The PDK used here is ASAP7 with modified .lib files: the timing, capacitance and power values were changed, while the .lef, .gds and wire RC files are unchanged. All results below are for the modified .lib, and differ from what the original PDK gives.

### src/rtl/reg_bank_pkg.sv
// Shared definitions for the index/stack register bank: op encoding and
// the per-register update function used by both the lanes and the bypass path.
package reg_bank_pkg;

    typedef enum logic [1:0] {
        OP_HOLD = 2'b00,
        OP_LOAD = 2'b01,
        OP_INC  = 2'b10,
        OP_DEC  = 2'b11
    } op_e;

    // Widest register the shared update function can handle.
    localparam int unsigned MAX_WIDTH = 64;

    typedef logic [MAX_WIDTH-1:0] word_t;

    // Returns {wrap, new}; the caller keeps only the low `width` bits of new.
    function automatic logic [MAX_WIDTH:0] next_value(
        input op_e         op,
        input word_t       old,
        input word_t       wdata,
        input int unsigned width
    );
        word_t mask;
        word_t nv;
        logic  wrap;
        mask = (width >= MAX_WIDTH) ? {MAX_WIDTH{1'b1}}
                                    : ((word_t'(1) << width) - word_t'(1));
        nv   = old;
        wrap = 1'b0;
        case (op)
            OP_LOAD: begin
                nv   = wdata;
                wrap = 1'b0;
            end
            OP_INC: begin
                nv   = old + word_t'(1);
                wrap = ((old & mask) == mask);
            end
            OP_DEC: begin
                nv   = old - word_t'(1);
                wrap = ((old & mask) == '0);
            end
            default: begin
                nv   = old;
                wrap = 1'b0;
            end
        endcase
        return {wrap, nv & mask};
    endfunction

endpackage

### src/rtl/reg_lane.sv
// One register of the bank: stores its value and exposes the value it
// would take if the presented op were applied this cycle.
module reg_lane
    import reg_bank_pkg::*;
#(
    parameter int unsigned      WIDTH       = 8,
    parameter logic [WIDTH-1:0] RESET_VALUE = '0
) (
    input  logic             clk,
    input  logic             rst,
    input  logic             apply_i,
    input  op_e              op_i,
    input  logic [WIDTH-1:0] wdata_i,
    output logic [WIDTH-1:0] q_o,
    output logic [WIDTH-1:0] next_o,
    output logic             wrap_o
);

    logic [MAX_WIDTH:0] res;
    logic [WIDTH-1:0]   val_q;
    logic [WIDTH-1:0]   val_d;

    // Candidate result of the op on this lane's current value.
    always_comb begin
        res = next_value(op_i, word_t'(val_q), word_t'(wdata_i), WIDTH);
    end

    assign next_o = res[WIDTH-1:0];
    assign wrap_o = res[MAX_WIDTH];
    assign q_o    = val_q;

    // Bits above WIDTH are always zero after masking.
    if (WIDTH < MAX_WIDTH) begin : g_unused_hi
        logic unused_hi;
        assign unused_hi = ^res[MAX_WIDTH-1:WIDTH];
    end

    // Take the candidate only when this lane is the applied target.
    always_comb begin
        val_d = val_q;
        if (apply_i) begin
            val_d = next_o;
        end
    end

    // Register with synchronous reset.
    always_ff @(posedge clk) begin
        if (rst) begin
            val_q <= RESET_VALUE;
        end else begin
            val_q <= val_d;
        end
    end

endmodule

### src/rtl/reg_bank_ctr.sv
// Bank of CHANNELS index/stack registers with hold/load/inc/dec updates,
// two combinational read ports with optional write bypass, and
// zero/negative/wrap flags describing the last applied op.
module reg_bank_ctr
    import reg_bank_pkg::*;
#(
    parameter int unsigned      WIDTH       = 8,
    parameter int unsigned      CHANNELS    = 4,
    parameter logic [WIDTH-1:0] RESET_VALUE = '0,
    parameter bit               BYPASS      = 1'b1,
    localparam int unsigned     SELW        = $clog2(CHANNELS)
) (
    input  logic             clk,
    input  logic             rst,
    input  logic [1:0]       op,
    input  logic [SELW-1:0]  wsel,
    input  logic [WIDTH-1:0] wdata,
    input  logic [SELW-1:0]  rsel_a,
    input  logic [SELW-1:0]  rsel_b,
    output logic [WIDTH-1:0] rdata_a,
    output logic [WIDTH-1:0] rdata_b,
    output logic             zero,
    output logic             neg,
    output logic             wrap
);

    op_e                 op_v;
    logic [CHANNELS-1:0] lane_hit;
    logic [CHANNELS-1:0] lane_apply;
    logic [CHANNELS-1:0] lane_wrap;
    logic [WIDTH-1:0]    lane_q    [CHANNELS];
    logic [WIDTH-1:0]    lane_next [CHANNELS];
    logic                applied;
    logic [WIDTH-1:0]    sel_next;
    logic                sel_wrap;
    logic                zero_q, zero_d;
    logic                neg_q,  neg_d;
    logic                wrap_q, wrap_d;

    assign op_v = op_e'(op);

    // Decode wsel; an out-of-range select hits no lane and is dropped.
    always_comb begin
        lane_hit   = '0;
        lane_apply = '0;
        for (int i = 0; i < int'(CHANNELS); i++) begin
            lane_hit[i]   = (wsel == SELW'(i));
            lane_apply[i] = lane_hit[i] && (op_v != OP_HOLD) && !rst;
        end
    end

    assign applied = |lane_apply;

    for (genvar g = 0; g < int'(CHANNELS); g++) begin : g_lane
        reg_lane #(
            .WIDTH       (WIDTH),
            .RESET_VALUE (RESET_VALUE)
        ) u_lane (
            .clk     (clk),
            .rst     (rst),
            .apply_i (lane_apply[g]),
            .op_i    (op_v),
            .wdata_i (wdata),
            .q_o     (lane_q[g]),
            .next_o  (lane_next[g]),
            .wrap_o  (lane_wrap[g])
        );
    end

    // Result of the targeted lane, feeding flags and bypass.
    always_comb begin
        sel_next = '0;
        sel_wrap = 1'b0;
        for (int i = 0; i < int'(CHANNELS); i++) begin
            if (lane_hit[i]) begin
                sel_next = lane_next[i];
                sel_wrap = lane_wrap[i];
            end
        end
    end

    // Flags follow the last applied op and hold otherwise.
    always_comb begin
        zero_d = zero_q;
        neg_d  = neg_q;
        wrap_d = wrap_q;
        if (applied) begin
            zero_d = (sel_next == '0);
            neg_d  = sel_next[WIDTH-1];
            wrap_d = sel_wrap;
        end
    end

    // Flag registers with synchronous reset.
    always_ff @(posedge clk) begin
        if (rst) begin
            zero_q <= 1'b0;
            neg_q  <= 1'b0;
            wrap_q <= 1'b0;
        end else begin
            zero_q <= zero_d;
            neg_q  <= neg_d;
            wrap_q <= wrap_d;
        end
    end

    assign zero = zero_q;
    assign neg  = neg_q;
    assign wrap = wrap_q;

    // Read port A: stored value, zero when out of range, optional bypass.
    always_comb begin
        rdata_a = '0;
        for (int i = 0; i < int'(CHANNELS); i++) begin
            if (rsel_a == SELW'(i)) begin
                rdata_a = lane_q[i];
            end
        end
        if (BYPASS && applied && (rsel_a == wsel)) begin
            rdata_a = sel_next;
        end
    end

    // Read port B: same structure as port A, independent select.
    always_comb begin
        rdata_b = '0;
        for (int i = 0; i < int'(CHANNELS); i++) begin
            if (rsel_b == SELW'(i)) begin
                rdata_b = lane_q[i];
            end
        end
        if (BYPASS && applied && (rsel_b == wsel)) begin
            rdata_b = sel_next;
        end
    end

endmodule

### config.mk
export PLATFORM = asap7
export DESIGN_NAME = reg_bank_ctr
export DESIGN_NICKNAME = d
export VERILOG_FILES = /design/src/rtl/reg_bank_pkg.sv /design/src/rtl/reg_lane.sv /design/src/rtl/reg_bank_ctr.sv
export SDC_FILE = /design/constraint.sdc
export NUM_CORES = 1
export LEC_CHECK = 0
export ABC_AREA = 1
export BUFFER_PORTS_ARGS = -buffer_cell BUFx2_ASAP7_75t_R
export CORE_ASPECT_RATIO = 0.9
export CORE_MARGIN = 1
export CORE_UTILIZATION = 56
export CORNER = TC
export DETAILED_ROUTE_END_ITERATION = 10
export PLACE_DENSITY = 0.8
export SYNTH_ARGS = -nofsm -noshare
export SYNTH_HDL_FRONTEND = slang
export SYNTH_SLANG_ARGS = --single-unit
export TC_NLDM_LIB_FILES = /design/modified/asap7sc7p5t_AO_RVT_TT_nldm_211120.lib /design/modified/asap7sc7p5t_INVBUF_RVT_TT_nldm_220122.lib /design/modified/asap7sc7p5t_OA_RVT_TT_nldm_211120.lib /design/modified/asap7sc7p5t_SIMPLE_RVT_TT_nldm_211120.lib /design/modified/asap7sc7p5t_SEQ_RVT_TT_nldm_220123.lib
### constraint.sdc
# times in ps, capacitances in fF
create_clock -name clk -period 500 [get_ports clk]
set_input_delay 50 -clock clk [delete_from_list [all_inputs] [get_ports clk]]
set_output_delay 50 -clock clk [all_outputs]
set_load 2 [all_outputs]
### asap7_excerpts/config.mk
# Excerpt of asap7/config.mk
# A value set with ?= is a default, which the design's own settings replace.
export DONT_USE_CELLS          = *x1p*_ASAP7* *xp*_ASAP7*
export DONT_USE_CELLS          += SDF* ICG*
export MIN_ROUTING_LAYER       ?= M2
export MIN_CLK_ROUTING_LAYER   ?= M4
export MAX_ROUTING_LAYER       ?= M7
### asap7_excerpts/tech.lef
# Excerpt of asap7/lef/asap7_tech_1x_201209.lef
LAYER M2
  TYPE ROUTING ;
  DIRECTION HORIZONTAL ;
  WIDTH 0.018 ;
  PITCH 0.045 0.036 ;
END M2
LAYER M3
  TYPE ROUTING ;
  DIRECTION VERTICAL ;
  PITCH 0.036 ;
  WIDTH 0.018 ;
END M3
LAYER M4
  TYPE ROUTING ;
  DIRECTION HORIZONTAL ;
  PITCH 0.048 ;
  WIDTH 0.024 ;
END M4
LAYER M5
  TYPE ROUTING ;
  DIRECTION VERTICAL ;
  PITCH 0.048 ;
  WIDTH 0.024 ;
END M5
LAYER M6
  TYPE ROUTING ;
  DIRECTION HORIZONTAL ;
  PITCH 0.064 ;
  WIDTH 0.032 ;
END M6
LAYER M7
  TYPE ROUTING ;
  DIRECTION VERTICAL ;
  PITCH 0.064 ;
  WIDTH 0.032 ;
  TYPE ROUTING ;
  DIRECTION VERTICAL ;
END M7
# Excerpt of asap7/lef/asap7sc7p5t_28_R_1x_220121a.lef
SITE asap7sc7p5t
  CLASS CORE ;
  SIZE 0.054 BY 0.270 ;
END asap7sc7p5t
### asap7_excerpts/setRC.tcl
# Excerpt of asap7/setRC.tcl
# kohm/um and fF/um, for estimates until the routed wires are extracted.
set_layer_rc -layer M2 -resistance 4.62311E-02 -capacitance 1.84542E-01
set_layer_rc -layer M3 -resistance 3.63251E-02 -capacitance 1.53955E-01
set_layer_rc -layer M4 -resistance 2.03083E-02 -capacitance 1.89434E-01
set_layer_rc -layer M5 -resistance 1.93005E-02 -capacitance 1.71593E-01
set_layer_rc -layer M6 -resistance 1.18619E-02 -capacitance 1.76146E-01
set_layer_rc -layer M7 -resistance 1.25311E-02 -capacitance 1.47030E-01
set_wire_rc -signal -resistance 3.23151E-02 -capacitance 1.73323E-01
set_wire_rc -clock -resistance 5.13971E-02 -capacitance 1.44549E-01
### asap7_excerpts/modified/cells.lib
/* Modified .lib (not the original ASAP7 values) */
/* Excerpt of the modified library that the flow read. It holds, for a selection of cell families,
   the type with the most total area after synthesis of the first run. Some cells of the worst setup
   path after synthesis of the first run are included. Some of that path's arcs have their delay
   table, with only the index points near the path's slews and loads. Of an arc's conditions, only
   those that set its delay on the path are kept. The other tables are samples, cut to their first
   index points. Units and nominal conditions, the same in each file, are given once. Everything
   else is left out. */
/* /design/modified/asap7sc7p5t_AO_RVT_TT_nldm_211120.lib (modified) */
library (asap7sc7p5t_AO_RVT_TT_nldm_211120) {
  delay_model : table_lookup;
  capacitive_load_unit (1,ff);
  leakage_power_unit : "1pW";
  time_unit : "1ps";
  voltage_unit : "1V";
  nom_voltage : 0.7;
  lu_table_template (delay_template_7x7_x1) {
    variable_1 : input_net_transition;
    variable_2 : total_output_net_capacitance;
  }
  power_lut_template (power_template_7x7_x1) {
    variable_1 : input_transition_time;
    variable_2 : total_output_net_capacitance;
  }
  cell (AOI21x1_ASAP7_75t_R) {
    area : 0.11664;
    leakage_power () {
      value : 86.3321;
    }
    pin (Y) {
      direction : output;
      function : "(!A1 * !B) + (!A2 * !B)";
      timing () {
        related_pin : "A2";
        timing_sense : negative_unate;
        timing_type : combinational;
        cell_rise (delay_template_7x7_x1) {
          index_1 ("10, 20, 40, 80, 160");
          index_2 ("0.72, 1.44, 2.88");
          values ( \
            "13.1359, 16.3722, 22.7093", \
            "15.9514, 19.4018, 25.7834", \
            "19.9743, 24.1324, 31.4578", \
            "25.6761, 30.8674, 40.0544", \
            "33.4518, 40.2816, 52.2263" \
          );
        }
      }
      internal_power () {
        related_pin : "B";
        when : "(!A1 * !A2)";
        rise_power (power_template_7x7_x1) {
          index_1 ("5, 10, 20");
          index_2 ("0.36, 0.72");
          values ( \
            "0.202926, 0.206083", \
            "0.19833, 0.202257", \
            "0.19812, 0.198071" \
          );
        }
      }
    }
    pin (A1) {
      direction : input;
      capacitance : 1.24602;
      rise_capacitance : 1.23069;
      fall_capacitance : 1.24602;
    }
    pin (A2) {
      direction : input;
      capacitance : 1.07888;
      rise_capacitance : 1.07888;
      fall_capacitance : 1.07796;
    }
    pin (B) {
      direction : input;
      capacitance : 1.27049;
      rise_capacitance : 1.27049;
      fall_capacitance : 1.26829;
    }
  }
}
/* /design/modified/asap7sc7p5t_INVBUF_RVT_TT_nldm_220122.lib (modified) */
library (asap7sc7p5t_INVBUF_RVT_TT_nldm_211120) {
  lu_table_template (delay_template_7x7_x1) {
    variable_1 : input_net_transition;
    variable_2 : total_output_net_capacitance;
  }
  cell (BUFx12f_ASAP7_75t_R) {
    area : 0.26244;
    pin (Y) {
      direction : output;
      function : "A";
      timing () {
        related_pin : "A";
        timing_sense : positive_unate;
        timing_type : combinational;
        cell_fall (delay_template_7x7_x1) {
          index_1 ("10, 20");
          index_2 ("5.76, 11.52, 23.04");
          values ( \
            "30.9876, 35.035, 41.8015", \
            "36.9745, 41.007, 47.7266" \
          );
        }
      }
    }
    pin (A) {
      direction : input;
      capacitance : 2.7646;
      rise_capacitance : 2.7646;
      fall_capacitance : 2.76286;
    }
  }
  cell (BUFx2_ASAP7_75t_R) {
    area : 0.0729;
    leakage_power () {
      value : 103.684;
    }
    pin (Y) {
      direction : output;
      function : "A";
    }
    pin (A) {
      direction : input;
      capacitance : 0.630449;
      rise_capacitance : 0.630449;
      fall_capacitance : 0.630391;
    }
  }
  cell (INVx1_ASAP7_75t_R) {
    area : 0.04374;
    leakage_power () {
      value : 68.5528;
    }
    pin (Y) {
      direction : output;
      function : "!A";
    }
    pin (A) {
      direction : input;
      capacitance : 0.613729;
      rise_capacitance : 0.613729;
      fall_capacitance : 0.613451;
    }
  }
  cell (INVx2_ASAP7_75t_R) {
    area : 0.05832;
    pin (Y) {
      direction : output;
      function : "!A";
      timing () {
        related_pin : "A";
        timing_sense : negative_unate;
        timing_type : combinational;
        cell_rise (delay_template_7x7_x1) {
          index_1 ("10, 20, 40");
          index_2 ("5.76, 11.52");
          values ( \
            "18.9737, 31.7764", \
            "23.2742, 35.9664", \
            "31.1485, 44.3522" \
          );
        }
      }
    }
    pin (A) {
      direction : input;
      capacitance : 1.18088;
      rise_capacitance : 1.18088;
      fall_capacitance : 1.17969;
    }
  }
}
/* /design/modified/asap7sc7p5t_OA_RVT_TT_nldm_211120.lib (modified) */
library (asap7sc7p5t_OA_RVT_TT_nldm_211120) {
  lu_table_template (delay_template_7x7_x1) {
    variable_1 : input_net_transition;
    variable_2 : total_output_net_capacitance;
  }
  power_lut_template (power_template_7x7_x1) {
    variable_1 : input_transition_time;
    variable_2 : total_output_net_capacitance;
  }
  cell (OAI21x1_ASAP7_75t_R) {
    area : 0.11664;
    leakage_power () {
      value : 172.305;
    }
    pin (Y) {
      direction : output;
      function : "(!A1 * !A2) + (!B)";
      timing () {
        related_pin : "A2";
        timing_sense : negative_unate;
        timing_type : combinational;
        cell_fall (delay_template_7x7_x1) {
          index_1 ("20, 40, 80");
          index_2 ("0.72, 1.44");
          values ( \
            "13.7877, 16.7376", \
            "17.437, 21.0005", \
            "22.1995, 26.9684" \
          );
        }
      }
      internal_power () {
        related_pin : "B";
        when : "(!A1 * A2)";
        rise_power (power_template_7x7_x1) {
          index_1 ("5, 10");
          index_2 ("0.72, 1.44, 2.88");
          values ( \
            "0.448821, 0.453642, 0.461388", \
            "0.435748, 0.444478, 0.447652" \
          );
        }
      }
    }
    pin (A1) {
      direction : input;
      capacitance : 0.956664;
      rise_capacitance : 0.956664;
      fall_capacitance : 0.943463;
    }
    pin (A2) {
      direction : input;
      capacitance : 0.819147;
      rise_capacitance : 0.819147;
      fall_capacitance : 0.819083;
    }
    pin (B) {
      direction : input;
      capacitance : 1.07559;
      rise_capacitance : 1.07375;
      fall_capacitance : 1.07559;
    }
  }
}
/* /design/modified/asap7sc7p5t_SIMPLE_RVT_TT_nldm_211120.lib (modified) */
library (asap7sc7p5t_SIMPLE_RVT_TT_nldm_211120) {
  lu_table_template (delay_template_7x7_x1) {
    variable_1 : input_net_transition;
    variable_2 : total_output_net_capacitance;
  }
  cell (AND2x4_ASAP7_75t_R) {
    area : 0.1458;
    pin (Y) {
      direction : output;
      function : "(A * B)";
      timing () {
        related_pin : "A";
        timing_sense : positive_unate;
        timing_type : combinational;
        cell_fall (delay_template_7x7_x1) {
          index_1 ("5, 10");
          index_2 ("5.76, 11.52, 23.04");
          values ( \
            "23.2685, 28.7604, 38.8631", \
            "25.0917, 30.5853, 40.6903" \
          );
        }
      }
    }
    pin (A) {
      direction : input;
      capacitance : 0.971679;
      rise_capacitance : 0.971679;
      fall_capacitance : 0.950133;
    }
    pin (B) {
      direction : input;
      capacitance : 0.937096;
      rise_capacitance : 0.936177;
      fall_capacitance : 0.937096;
    }
  }
  cell (AND3x1_ASAP7_75t_R) {
    area : 0.08748;
    leakage_power () {
      value : 113.859;
    }
    pin (Y) {
      direction : output;
      function : "(A * B * C)";
    }
    pin (A) {
      direction : input;
      capacitance : 0.560267;
      rise_capacitance : 0.559647;
      fall_capacitance : 0.560267;
    }
    pin (B) {
      direction : input;
      capacitance : 0.525364;
      rise_capacitance : 0.525364;
      fall_capacitance : 0.514046;
    }
    pin (C) {
      direction : input;
      capacitance : 0.524675;
      rise_capacitance : 0.524675;
      fall_capacitance : 0.512313;
    }
  }
  cell (FAx1_ASAP7_75t_R) {
    area : 0.20412;
    leakage_power () {
      value : 188.848;
    }
    pin (CON) {
      direction : output;
      function : "(!A * !B) + (!A * !CI) + (!B * !CI)";
      timing () {
        related_pin : "CI";
        timing_sense : negative_unate;
        timing_type : combinational;
        when : "(A * !B)";
        cell_fall (delay_template_7x7_x1) {
          index_1 ("20, 40");
          index_2 ("0.72, 1.44, 2.88");
          values ( \
            "19.4519, 23.8951, 32.6408", \
            "25.1748, 30.5693, 39.3087" \
          );
        }
      }
    }
    pin (SN) {
      direction : output;
      function : "(A * B * !CI) + (A * !B * CI) + (!A * B * CI) + (!A * !B * !CI)";
    }
    pin (A) {
      direction : input;
      capacitance : 1.93658;
      rise_capacitance : 1.93269;
      fall_capacitance : 1.93658;
    }
    pin (B) {
      direction : input;
      capacitance : 2.11651;
      rise_capacitance : 2.11561;
      fall_capacitance : 2.11651;
    }
    pin (CI) {
      direction : input;
      capacitance : 1.58413;
      rise_capacitance : 1.58184;
      fall_capacitance : 1.58413;
    }
  }
  cell (NAND2x1_ASAP7_75t_R) {
    area : 0.08748;
    leakage_power () {
      value : 93.0602;
    }
    pin (Y) {
      direction : output;
      function : "(!A) + (!B)";
      timing () {
        related_pin : "A";
        timing_sense : negative_unate;
        timing_type : combinational;
        cell_rise (delay_template_7x7_x1) {
          index_1 ("5, 10, 20");
          index_2 ("0.72, 1.44");
          values ( \
            "18.2637, 23.4807", \
            "21.2828, 26.671", \
            "27.7212, 33.0079" \
          );
        }
      }
    }
    pin (A) {
      direction : input;
      capacitance : 1.03969;
      rise_capacitance : 1.03969;
      fall_capacitance : 1.00167;
    }
    pin (B) {
      direction : input;
      capacitance : 1.03985;
      rise_capacitance : 1.03829;
      fall_capacitance : 1.03985;
    }
  }
  cell (NOR2x1_ASAP7_75t_R) {
    area : 0.08748;
    leakage_power () {
      value : 90.2691;
    }
    pin (Y) {
      direction : output;
      function : "(!A * !B)";
      timing () {
        related_pin : "A";
        timing_sense : negative_unate;
        timing_type : combinational;
        cell_fall (delay_template_7x7_x1) {
          index_1 ("20, 40");
          index_2 ("1.44, 2.88, 5.76");
          values ( \
            "20.0407, 25.9826, 37.4096", \
            "26.8277, 34.2393, 46.0972" \
          );
        }
      }
    }
    pin (A) {
      direction : input;
      capacitance : 1.11151;
      rise_capacitance : 1.06975;
      fall_capacitance : 1.11151;
    }
    pin (B) {
      direction : input;
      capacitance : 1.12907;
      rise_capacitance : 1.12907;
      fall_capacitance : 1.12633;
    }
  }
  cell (OR3x1_ASAP7_75t_R) {
    area : 0.08748;
    leakage_power () {
      value : 105.702;
    }
    pin (Y) {
      direction : output;
      function : "(A) + (B) + (C)";
      timing () {
        related_pin : "A";
        timing_sense : positive_unate;
        timing_type : combinational;
        cell_rise (delay_template_7x7_x1) {
          index_1 ("5, 10, 20");
          index_2 ("0.72, 1.44, 2.88");
          values ( \
            "22.3519, 27.4932, 37.2636", \
            "25.1671, 30.2986, 40.0845", \
            "29.9971, 35.1411, 44.9376" \
          );
        }
      }
    }
    pin (A) {
      direction : input;
      capacitance : 0.526443;
      rise_capacitance : 0.526443;
      fall_capacitance : 0.524577;
    }
    pin (B) {
      direction : input;
      capacitance : 0.492225;
      rise_capacitance : 0.482151;
      fall_capacitance : 0.492225;
    }
    pin (C) {
      direction : input;
      capacitance : 0.49248;
      rise_capacitance : 0.481466;
      fall_capacitance : 0.49248;
    }
  }
  cell (XNOR2x2_ASAP7_75t_R) {
    area : 0.16038;
    pin (Y) {
      direction : output;
      function : "(A * B) + (!A * !B)";
      timing () {
        related_pin : "B";
        timing_sense : negative_unate;
        timing_type : combinational;
        when : "!A";
        cell_fall (delay_template_7x7_x1) {
          index_1 ("10, 20, 40");
          index_2 ("1.44, 2.88");
          values ( \
            "44.8725, 49.4343", \
            "48.1801, 52.7726", \
            "53.1239, 57.7103" \
          );
        }
      }
    }
    pin (A) {
      direction : input;
      capacitance : 0.855936;
      rise_capacitance : 0.852186;
      fall_capacitance : 0.855936;
    }
    pin (B) {
      direction : input;
      capacitance : 0.827506;
      rise_capacitance : 0.827506;
      fall_capacitance : 0.735478;
    }
  }
  cell (XOR2x2_ASAP7_75t_R) {
    area : 0.16038;
    leakage_power () {
      value : 244.081;
    }
    pin (Y) {
      direction : output;
      function : "(A * !B) + (!A * B)";
    }
    pin (A) {
      direction : input;
      capacitance : 0.810337;
      rise_capacitance : 0.738449;
      fall_capacitance : 0.810337;
    }
    pin (B) {
      direction : input;
      capacitance : 0.855387;
      rise_capacitance : 0.855387;
      fall_capacitance : 0.848617;
    }
  }
}
/* /design/modified/asap7sc7p5t_SEQ_RVT_TT_nldm_220123.lib (modified) */
library (asap7sc7p5t_SEQ_RVT_TT_nldm_220123) {
  lu_table_template (delay_template_7x7) {
    variable_1 : input_net_transition;
    variable_2 : total_output_net_capacitance;
  }
  power_lut_template (passive_power_template_7x1) {
    variable_1 : input_transition_time;
  }
  cell (DFFHQNx1_ASAP7_75t_R) {
    area : 0.2916;
    leakage_power () {
      value : 261.9;
    }
    pin (QN) {
      direction : output;
      function : "IQN";
      timing () {
        related_pin : "CLK";
        timing_sense : non_unate;
        timing_type : rising_edge;
        cell_rise (delay_template_7x7) {
          index_1 ("5, 10");
          index_2 ("0.72, 1.44, 2.88");
          values ( \
            "84.3941, 93.1653, 107.451", \
            "87.5003, 96.2815, 110.57" \
          );
        }
      }
    }
    pin (CLK) {
      direction : input;
      capacitance : 0.417768;
      rise_capacitance : 0.417531;
      fall_capacitance : 0.417768;
      internal_power () {
        when : "(!D * !QN)";
        fall_power (passive_power_template_7x1) {
          index_1 ("5, 10, 20");
          values ( \
            "0.413163, 0.410692, 0.406444" \
          );
        }
      }
    }
    pin (D) {
      direction : input;
      capacitance : 0.491763;
      rise_capacitance : 0.491763;
      fall_capacitance : 0.489021;
    }
    ff (IQN,IQNN) {
      clocked_on : "CLK";
      next_state : "!D";
    }
  }
}
The following results are with the modified .lib, not the original.
# Use of the excerpt's cells after synthesis of the first run
# synth_cell_usage
cell_type	n	total_area_um2
DFFHQNx1	35	10.206
OAI21x1	78	9.098
AOI21x1	49	5.715
NOR2x1	58	5.074
INVx1	111	4.855
AND3x1	46	4.024
XOR2x2	22	3.528
BUFx2	13	0.948
FAx1	4	0.816
XNOR2x2	5	0.802
BUFx12f	2	0.525
NAND2x1	5	0.437
INVx2	4	0.233
AND2x4	1	0.146
OR3x1	1	0.087
types not in the excerpt (19)	199	21.535
all cells	633	68.030

# Slew, load and delay along the worst setup path after synthesis of the first run
# Ideal clock, no wire load.
# synth_launch
path_type	input to register
input_arrival_ps	50.0
# synth_arcs
cell_type	pins	edges	in_slew_ps	load_fF	arc_delay_ps
AND2x4	A->Y	fall->fall	0.0	7.12	22.7
BUFx12f	A->Y	fall->fall	17.4	8.41	37.2
INVx2	A->Y	fall->rise	17.7	6.37	23.6
BUFx12f	A->Y	rise->rise	34.3	15.99	48.0
FAx1	CI->CON	rise->fall	31.1	0.61	21.9
INVx1	A->Y	fall->rise	40.3	2.11	27.2
NOR2x1	A->Y	rise->fall	31.8	3.96	35.3
AOI21x1	A2->Y	fall->rise	43.2	0.83	21.1
XNOR2x2	B->Y	rise->fall	23.0	1.08	47.8
AOI21x1	A2->Y	fall->rise	13.6	1.73	18.7
OAI21x1	A2->Y	rise->fall	26.8	1.13	16.8
NOR2x1	B->Y	fall->rise	22.8	2.10	23.4
AND2x2	A->Y	rise->rise	30.9	0.56	24.0
AND3x1	A->Y	rise->rise	8.9	1.08	25.8
AOI21x1	A2->Y	rise->fall	17.0	1.13	13.2
NOR2x1	B->Y	fall->rise	24.6	0.49	14.5
# synth_capture
arrival_ps	471.2
t_required_ps	461.4
slack_ps	-9.8

The following results are with the modified .lib, not the original.
==> results.py, run 1 <==
metrics = {
    "outcome": {
        "status": "complete, but fails checks",
        "violations": "setup timing",
    },
    "timing": {
        "max_freq_mhz": 1590,
        "fin_ws_ps": -129,
        "drv_slew": 0,
        "rsz0062_at_grt": "true",
        "worst_slew_pin_slew_ps": 130,
        "period_needed_ps": 629,
        "setup_tns_ps": -1670,
        "skew_ps": 5.29,
        "setup_viol": 17,
        "fin_crit_sh_pct": 126,
        "relSlewSlack_pct": 59.5,
        "finalHoldViolations": 0,
    },
    "floorplan": {
        "dieArea_um2": 170,
        "row_count": 38,
        "die-width_um": 13.6,
        "core_um2": 119,
        "start_util_pct": 57.4,
        "io_pins": 37,
        "die_y_um": 12.5,
    },
    "finish": {
        "n_fill_cell": 574,
        "drive_gt1_share_pct": 35.1,
        "n_antenna_cell": 0,
        "regArea_um2": 10.2,
        "multi_input_area_um2": 50.0,
        "syn2layout_area_growth_pct": 19.2,
        "nets": 777,
    },
    "clock_tree": {
        "cts_tree": "built",
        "clkSinkCount": 35,
        "path_clk_slew_ps": 38,
        "h-tree-depth": 2,
        "insertion_delay_ps": 104,
        "clockBufferDepth": 2,
        "numCtsBuffers": 5,
        "cts-root-buf": "BUFx4",
    },
    "setup_path": {
        "cp_cell_sequence": "NOR2x1 -> NOR2x1 -> OAI21x1 -> AND3x1 -> AND3x1 -> OAI21x1 -> INVx1 -> OAI21x1 -> AOI21x1 -> OAI21x1 -> OAI21x1 -> BUFx3",
        "cp_num_cells": 12,
        "startpoint_type": "flip-flop",
        "cp.arrival_ps": 579,
        "crit_family": "flip-flops",
        "crit_required_ps": 450,
        "end_kind": "output pin",
        "worst_path_most_repeated_cell": "OAI21x1",
        "reg2reg_depth": 12,
        "critPathBufInv": 2,
        "path_max_fanout": 5,
        "worst_path_max_delay_cell": "DFFHQNx2",
        "criticalPathCategory": "flip-flop to output pin",
        "slowest_delay_ps": 147,
    },
    "detailed_routing": {
        "drt_iter0_drc": 87,
        "vias": 6388,
        "ant_nets": 0,
        "dr.pass1.iters": 4,
        "drc_errors": 0,
        "vias_per_cell": 7.68,
        "wire_per_inst_um": 2.23,
        "drt-total-wl_um": 1860,
    },
    "power_and_ir_drop": {
        "seq_power_share_pct": 26.4,
        "power.total_w": 0.000258,
        "combPwrFrac_pct": 55.3,
        "power.density_nw_per_um2": 3190,
        "leakage_nw": 80.4,
        "max-vdd-ir-drop_uv": 1130,
        "pwr-share-clk_pct": 18.3,
        "p_int_w": 0.000143,
        "switching_share_pct": 44.5,
        "power_switching_w": 0.000115,
    },
    "placed_design": {
        "place_ws_ps": -32.6,
        "port_buffers": 36,
        "hpwl_um": 1500,
        "gp_congestion": 0.653,
    },
    "synthesis": {
        "netlist.area_leader.share_pct": 15.0,
        "synthDistinctLibCells": 34,
        "ys_ff_latch": 35,
        "avgSynthCellArea_um2": 0.107,
        "synthCells": 633,
        "yosys_warnings": 1,
        "synth_largest_area_cell": "DFFHQNx1",
        "syn_area_um2": 68.0,
        "yosysSeqAreaShare_pct": 15.0,
        "ys.flop_type": "DFFHQNx1",
        "synth_nets": 655,
        "async_reset_ff_share_pct": 0,
        "synthTopCellsByArea": "DFFHQNx1 (15%), OAI21x1 (13%), AOI21x1 (8.4%), NOR2x1 (7.5%), INVx1 (7.1%)",
    },
    "global_route": {
        "grt_pass1_wl_um": 2890,
        "groute.usage.overall_pct": 13.6,
        "grt-ovfl-total": 0,
        "grt_max_degree": 31,
        "grt_pass1_vias": 5806,
    },
    "run": {
        "maxCapViolCount": 0,
    },
    "hold_path": {
        "holdCritPathClass": "input pin to flip-flop",
        "min_path_cells": 3,
    },
}
path summary, 6_finish.rpt:
path                                                      startpoint                end  slack [ps]
worst max-delay path            g_lane[2].u_lane.q_o[1]$_SDFFE_PP0P_         rdata_a[7]        -129
worst min-delay path                                             rst  zero$_SDFFE_PP0P_          19
worst max register to register  g_lane[2].u_lane.q_o[2]$_SDFFE_PP0P_  zero$_SDFFE_PP0P_         -14
worst min register to register                      neg$_SDFFE_PP0P_   neg$_SDFFE_PP0P_         105
placed cells by master, fill, tap and decap left out, types with 3 or more instances in the layout:
cell type | synthesis | routed
AND5x1 | 4 | 4
NOR2x1 | 58 | 57
BUFx4 | 0 | 5
XNOR2x2 | 5 | 5
AND2x2 | 36 | 36
NAND2x1 | 5 | 5
INVx1 | 111 | 111
AND3x1 | 46 | 45
AO21x1 | 37 | 37
AO22x1 | 3 | 3
AND4x1 | 10 | 9
DFFHQNx1 | 35 | 33
OAI21x1 | 78 | 78
OAI22x1 | 8 | 8
BUFx2 | 13 | 23
AOI21x1 | 49 | 49
BUFx3 | 6 | 108
FAx1 | 4 | 4
AOI22x1 | 27 | 27
BUFx6f | 2 | 11
XOR2x2 | 22 | 22
INVx2 | 4 | 4
AO32x1 | 15 | 15
OA21x2 | 38 | 38
through the flow:
| stage | instance area, um^2 | util (%) | hold WS [ps] | std cells |
|---|---|---|---|---|
| final | 81.1 | 68.4 | 18.7 | 832 |
| after global routing | 81.1 | 68.4 | 19.2 | 832 |
| after CTS | 80.3 | 67.8 | 16.3 | 827 |
| after detailed placement | 78.3 | 66.0 | 107 | 808 |
| after global placement | 78.3 | 66.0 | 106 | 808 |
| after floorplan | 68.1 | - | 97.2 | 633 |
cell usage after synthesis, types with 5 or more instances:
library cell  count
OA21x2           38
AO32x1           15
DFFHQNx1         35
AND3x1           46
AO21x1           37
NAND2x1           5
OAI22x1           8
AOI22x1          27
INVx1           111
XOR2x2           22
BUFx3             6
OAI21x1          78
XNOR2x2           5
NOR2x1           58
BUFx2            13
AND4x1           10
AND2x2           36
AOI21x1          49
state kept, by name, indices dropped and copies added, names as in the netlist:
signal,count
g_lane.u_lane.q_o,32
neg,1
wrap,1
zero,1
power by group through the flow:
| stage | registers [W] | clock network, W | logic (W) |
|---|---|---|---|
| floorplan | 0.0000708 | 0 | 0.000101 |
| detailed placement | 0.0000711 | 0 | 0.000134 |
| finish | 0.0000682 | 0.0000473 | 0.000143 |
| global placement | 0.0000710 | 0 | 0.000132 |
| CTS | 0.0000681 | 0.0000469 | 0.000138 |
| global route | 0.0000685 | 0.0000490 | 0.000147 |
worst reg2reg max path, stage delays in order (launching register included):
cell and delay [ps]:
DFFHQNx1 131, BUFx3 65, XOR2x2 59, NOR2x2 27
AOI21x1 19, XOR2x2 38, AOI21x1 22, OAI21x1 20
NOR2x1 28, AND2x2 26, AND3x1 27, AOI21x1 14
NOR2x1 14
layer usage:
layer  vias up  global-route usage [%]  wire (um)
M6           0                       0          2
M3         588                    28.8        923
M2        3321                    29.5        576
M1        2403                       -          -
M5           2                    3.34         61
M7           -                       0          0
M4          74                    4.52        294
final cells by class:
| class | count | area share [%] |
|---|---|---|
| multi-input cells | 455 | 61.6 |
| repair buffers | 142 | 15.7 |
| flip-flops and latches | 35 | 12.6 |
| inverters | 116 | 6.44 |
| well taps | 76 | 2.73 |
| clock buffers | 5 | 0.629 |
| clock inverters | 3 | 0.234 |
kinds of logic after synthesis:
group           after synthesis  synth area share, %
buf+inv                     143                 11.7
fa+ha+maj                     4                 1.20
simple gates                165                 22.0
flops                        35                 15.0
xor+xnor                     28                 6.62
compound gates              258                 43.5
timing repair:
item                       4_1_cts  5_1_grt
setup endpoints to repair       17       18
hold endpoints to repair         2        0
resized for setup               21        6
setup buffers                   12        5
pin swaps                       21       10
hold buffers                     1        0
Note: power is estimated with default switching activity, not from simulation.
==> run 2, diff against run 1 <==
CTS_CLUSTER_DIAMETER = 25   (was unset)
PLACE_DENSITY = 0.79   (was 0.8)
SYNTH_HIERARCHICAL = 1   (was unset)
SYNTH_MINIMUM_KEEP_SIZE = 0   (was unset)
The following results are with the modified .lib, not the original.
==> results.py, run 2 <==
metrics = {
    "outcome": {
        "status": "complete, but fails checks",
        "violations": "setup timing",
    },
    "power_and_ir_drop": {
        "power.total_w": 0.000303,
        "max-vdd-ir-drop_uv": 1160,
        "power.density_nw_per_um2": 3440,
        "leakage_nw": 81.9,
    },
    "timing": {
        "rsz0062_at_grt": "true",
        "max_freq_mhz": 1500,
        "skew_ps": 5.77,
        "setup_tns_ps": -2204,
        "fin_ws_ps": -166,
        "fin_crit_sh_pct": 133,
        "relSlewSlack_pct": 37.3,
        "finalHoldViolations": 0,
        "period_needed_ps": 666,
        "worst_slew_pin_slew_ps": 201,
        "setup_viol": 18,
        "drv_slew": 0,
    },
    "synthesis": {
        "synth_most_common_cell": "INVx1",
        "synthDistinctLibCells": 33,
        "ys_ff_latch": 35,
        "yosys_warnings": 36,
        "synthCells": 672,
        "async_reset_ff_share_pct": 0,
        "netlist.area_leader.share_pct": 14.2,
        "syn_area_um2": 72.1,
        "avgSynthCellArea_um2": 0.107,
        "synth_largest_area_cell": "AOI21x1",
        "synthTopCellsByCount": "INVx1 (129), AOI21x1 (88), AO21x1 (51)",
        "ys.flop_type": "DFFHQNx1",
        "synthTopCellsByArea": "AOI21x1 (14%), DFFHQNx1 (14%), INVx1 (7.8%), AOI22x1 (6.3%), AO21x1 (6.2%)",
        "synth_nets": 694,
        "yosysSeqAreaShare_pct": 14.2,
    },
    "setup_path": {
        "slowest_delay_ps": 143,
        "end_kind": "output pin",
        "critPathBufInv": 2,
        "startpoint_type": "flip-flop",
        "worst_path_max_delay_cell": "DFFHQNx2",
        "startpoint": "g_lane[3].u_lane/q_o[1]$_SDFFE_PP0P_",
        "rr_startpoint": "g_lane[3].u_lane/q_o[1]$_SDFFE_PP0P_",
        "cp.arrival_ps": 616,
        "crit_required_ps": 450,
        "cp_cell_sequence": "NOR2x1 -> OAI21x1 -> NAND2x1 -> AO21x1 -> OA21x2 -> INVx2 -> AND3x1 -> AO21x1 -> NOR2x2 -> NAND2x1 -> OA21x2 -> BUFx6f",
        "crit_family": "compound AO/OA/AOI/OAI gates",
        "criticalPathCategory": "flip-flop to output pin",
        "path_max_fanout": 5,
    },
    "global_route": {
        "grt_max_degree": 35,
        "grt_pass1_vias": 5954,
        "groute.usage.overall_pct": 12.9,
        "grt-ovfl-total": 0,
        "grt_pass1_wl_um": 2950,
    },
    "floorplan": {
        "io_pins": 37,
        "row_count": 39,
        "start_util_pct": 57.6,
        "die-width_um": 14.0,
        "core_um2": 125,
        "dieArea_um2": 178,
        "die_y_um": 12.8,
    },
    "finish": {
        "nets": 840,
        "largest_reg_flops": 32,
        "final_cell_mix": "INVx1 (122), BUFx3 (119), AOI21x1 (88), AO21x1 (51), NOR2x1 (47)",
        "drive_gt1_share_pct": 38.9,
        "final_common_cell": "INVx1",
        "instances_no_fill": 897,
        "n_antenna_cell": 0,
        "syn2layout_area_growth_pct": 22.2,
        "n_fill_cell": 617,
    },
    "detailed_routing": {
        "drt-total-wl_um": 1900,
        "dr.pass1.iters": 4,
        "vias_per_cell": 7.31,
        "ant_nets": 0,
        "drc_errors": 0,
        "drt_iter0_drc": 146,
        "wire_per_inst_um": 2.11,
        "vias": 6555,
    },
    "clock_tree": {
        "cts-root-buf": "BUFx4",
        "clkSinkCount": 35,
        "clockBufferDepth": 2,
        "numCtsBuffers": 5,
        "path_clk_slew_ps": 39,
        "insertion_delay_ps": 106,
        "h-tree-depth": 2,
        "cts_tree": "built",
    },
    "placed_design": {
        "port_buffers": 36,
        "gp_congestion": 0.665,
        "dp.cells": 863,
        "hpwl_um": 1530,
    },
    "hold_path": {
        "holdCritPathClass": "input pin to flip-flop",
        "hold_start": "wdata[4]",
    },
    "run": {
        "maxCapViolCount": 0,
    },
}
==> run 2: tightest hold or removal path: stages <==
cell and delay [ps]:
BUFx2 43, AOI22x1 20, INVx1 11, AOI21x1 14
AOI21x1 11
==> run 2: kinds of logic (layout without fill, tap and decap cells) <==
kind of cell,Yosys count,in the layout,synth area share (%)
flops,35,35,14.2
xor+xnor,28,28,6.27
compound gates,262,262,42.0
fa+ha+maj,4,4,1.13
buf+inv,159,306,12.1
simple gates,184,184,24.3
==> run 2: layer usage <==
| metal | track usage [%] | part of all wire [%] | wire length [um] |
|---|---|---|---|
| M2 | 31.0 | 34 | 649 |
| M3 | 25.9 | 48 | 911 |
| M4 | 4.03 | 16 | 303 |
| M5 | 1.82 | 1.4 | 26 |
| M7 | 0 | 0 | 0 |
| M6 | 0 | 0.26 | 5 |
==> run 2: path summary, 6_finish.rpt <==
path,endpoint,cells after the start,slack (ps)
worst max-delay path,rdata_b[3],12,-166
worst min-delay path,g_lane[0].u_lane/q_o[4]$_SDFFE_PP0P_,5,9
worst max register to register,zero$_SDFFE_PP0P_,14,-35
worst min register to register,neg$_SDFFE_PP0P_,2,109
==> run 2: area by class of cell <==
type	count	area [um^2]	area share, %
Multi-Input combinational cell	478	53.6	60.9
Timing Repair Buffer	161	14.9	16.9
Sequential cell	35	10.3	11.7
Inverter	137	6.23	7.07
Tap cell	78	2.27	2.58
Clock buffer	7	0.744	0.845
Clock inverter	1	0.0437	0.0497
==> run 2: where the power goes <==
group          internal (W)  switching, W
clock network     0.0000251     0.0000295
registers         0.0000633    0.00000508
logic             0.0000827     0.0000975
total              0.000171      0.000132
==> run 2: metrics by stage <==
| stage | utilization [%] | hold slack, ps | cell area, um^2 | worst slack [ps] |
|---|---|---|---|---|
| after global placement | 66.5 | 90.5 | 83.1 | -72.7 |
| after detailed placement | 66.5 | 93.1 | 83.1 | -84.3 |
| after floorplan | - | 40.0 | 72.1 | 6.41 |
| after CTS | 69.2 | 9.74 | 86.6 | -158 |
| after global routing | 70.4 | 8.31 | 88.0 | -185 |
| final | 70.4 | 9.34 | 88.0 | -166 |
==> run 2: timing repair <==
action                                  CTS  global route
setup buffers                            15            12
endpoints found under the hold margin     1             0
pin swaps                                33            23
hold buffers                              2             0
endpoints found under the setup margin   17            18
gates resized for setup                  36            17
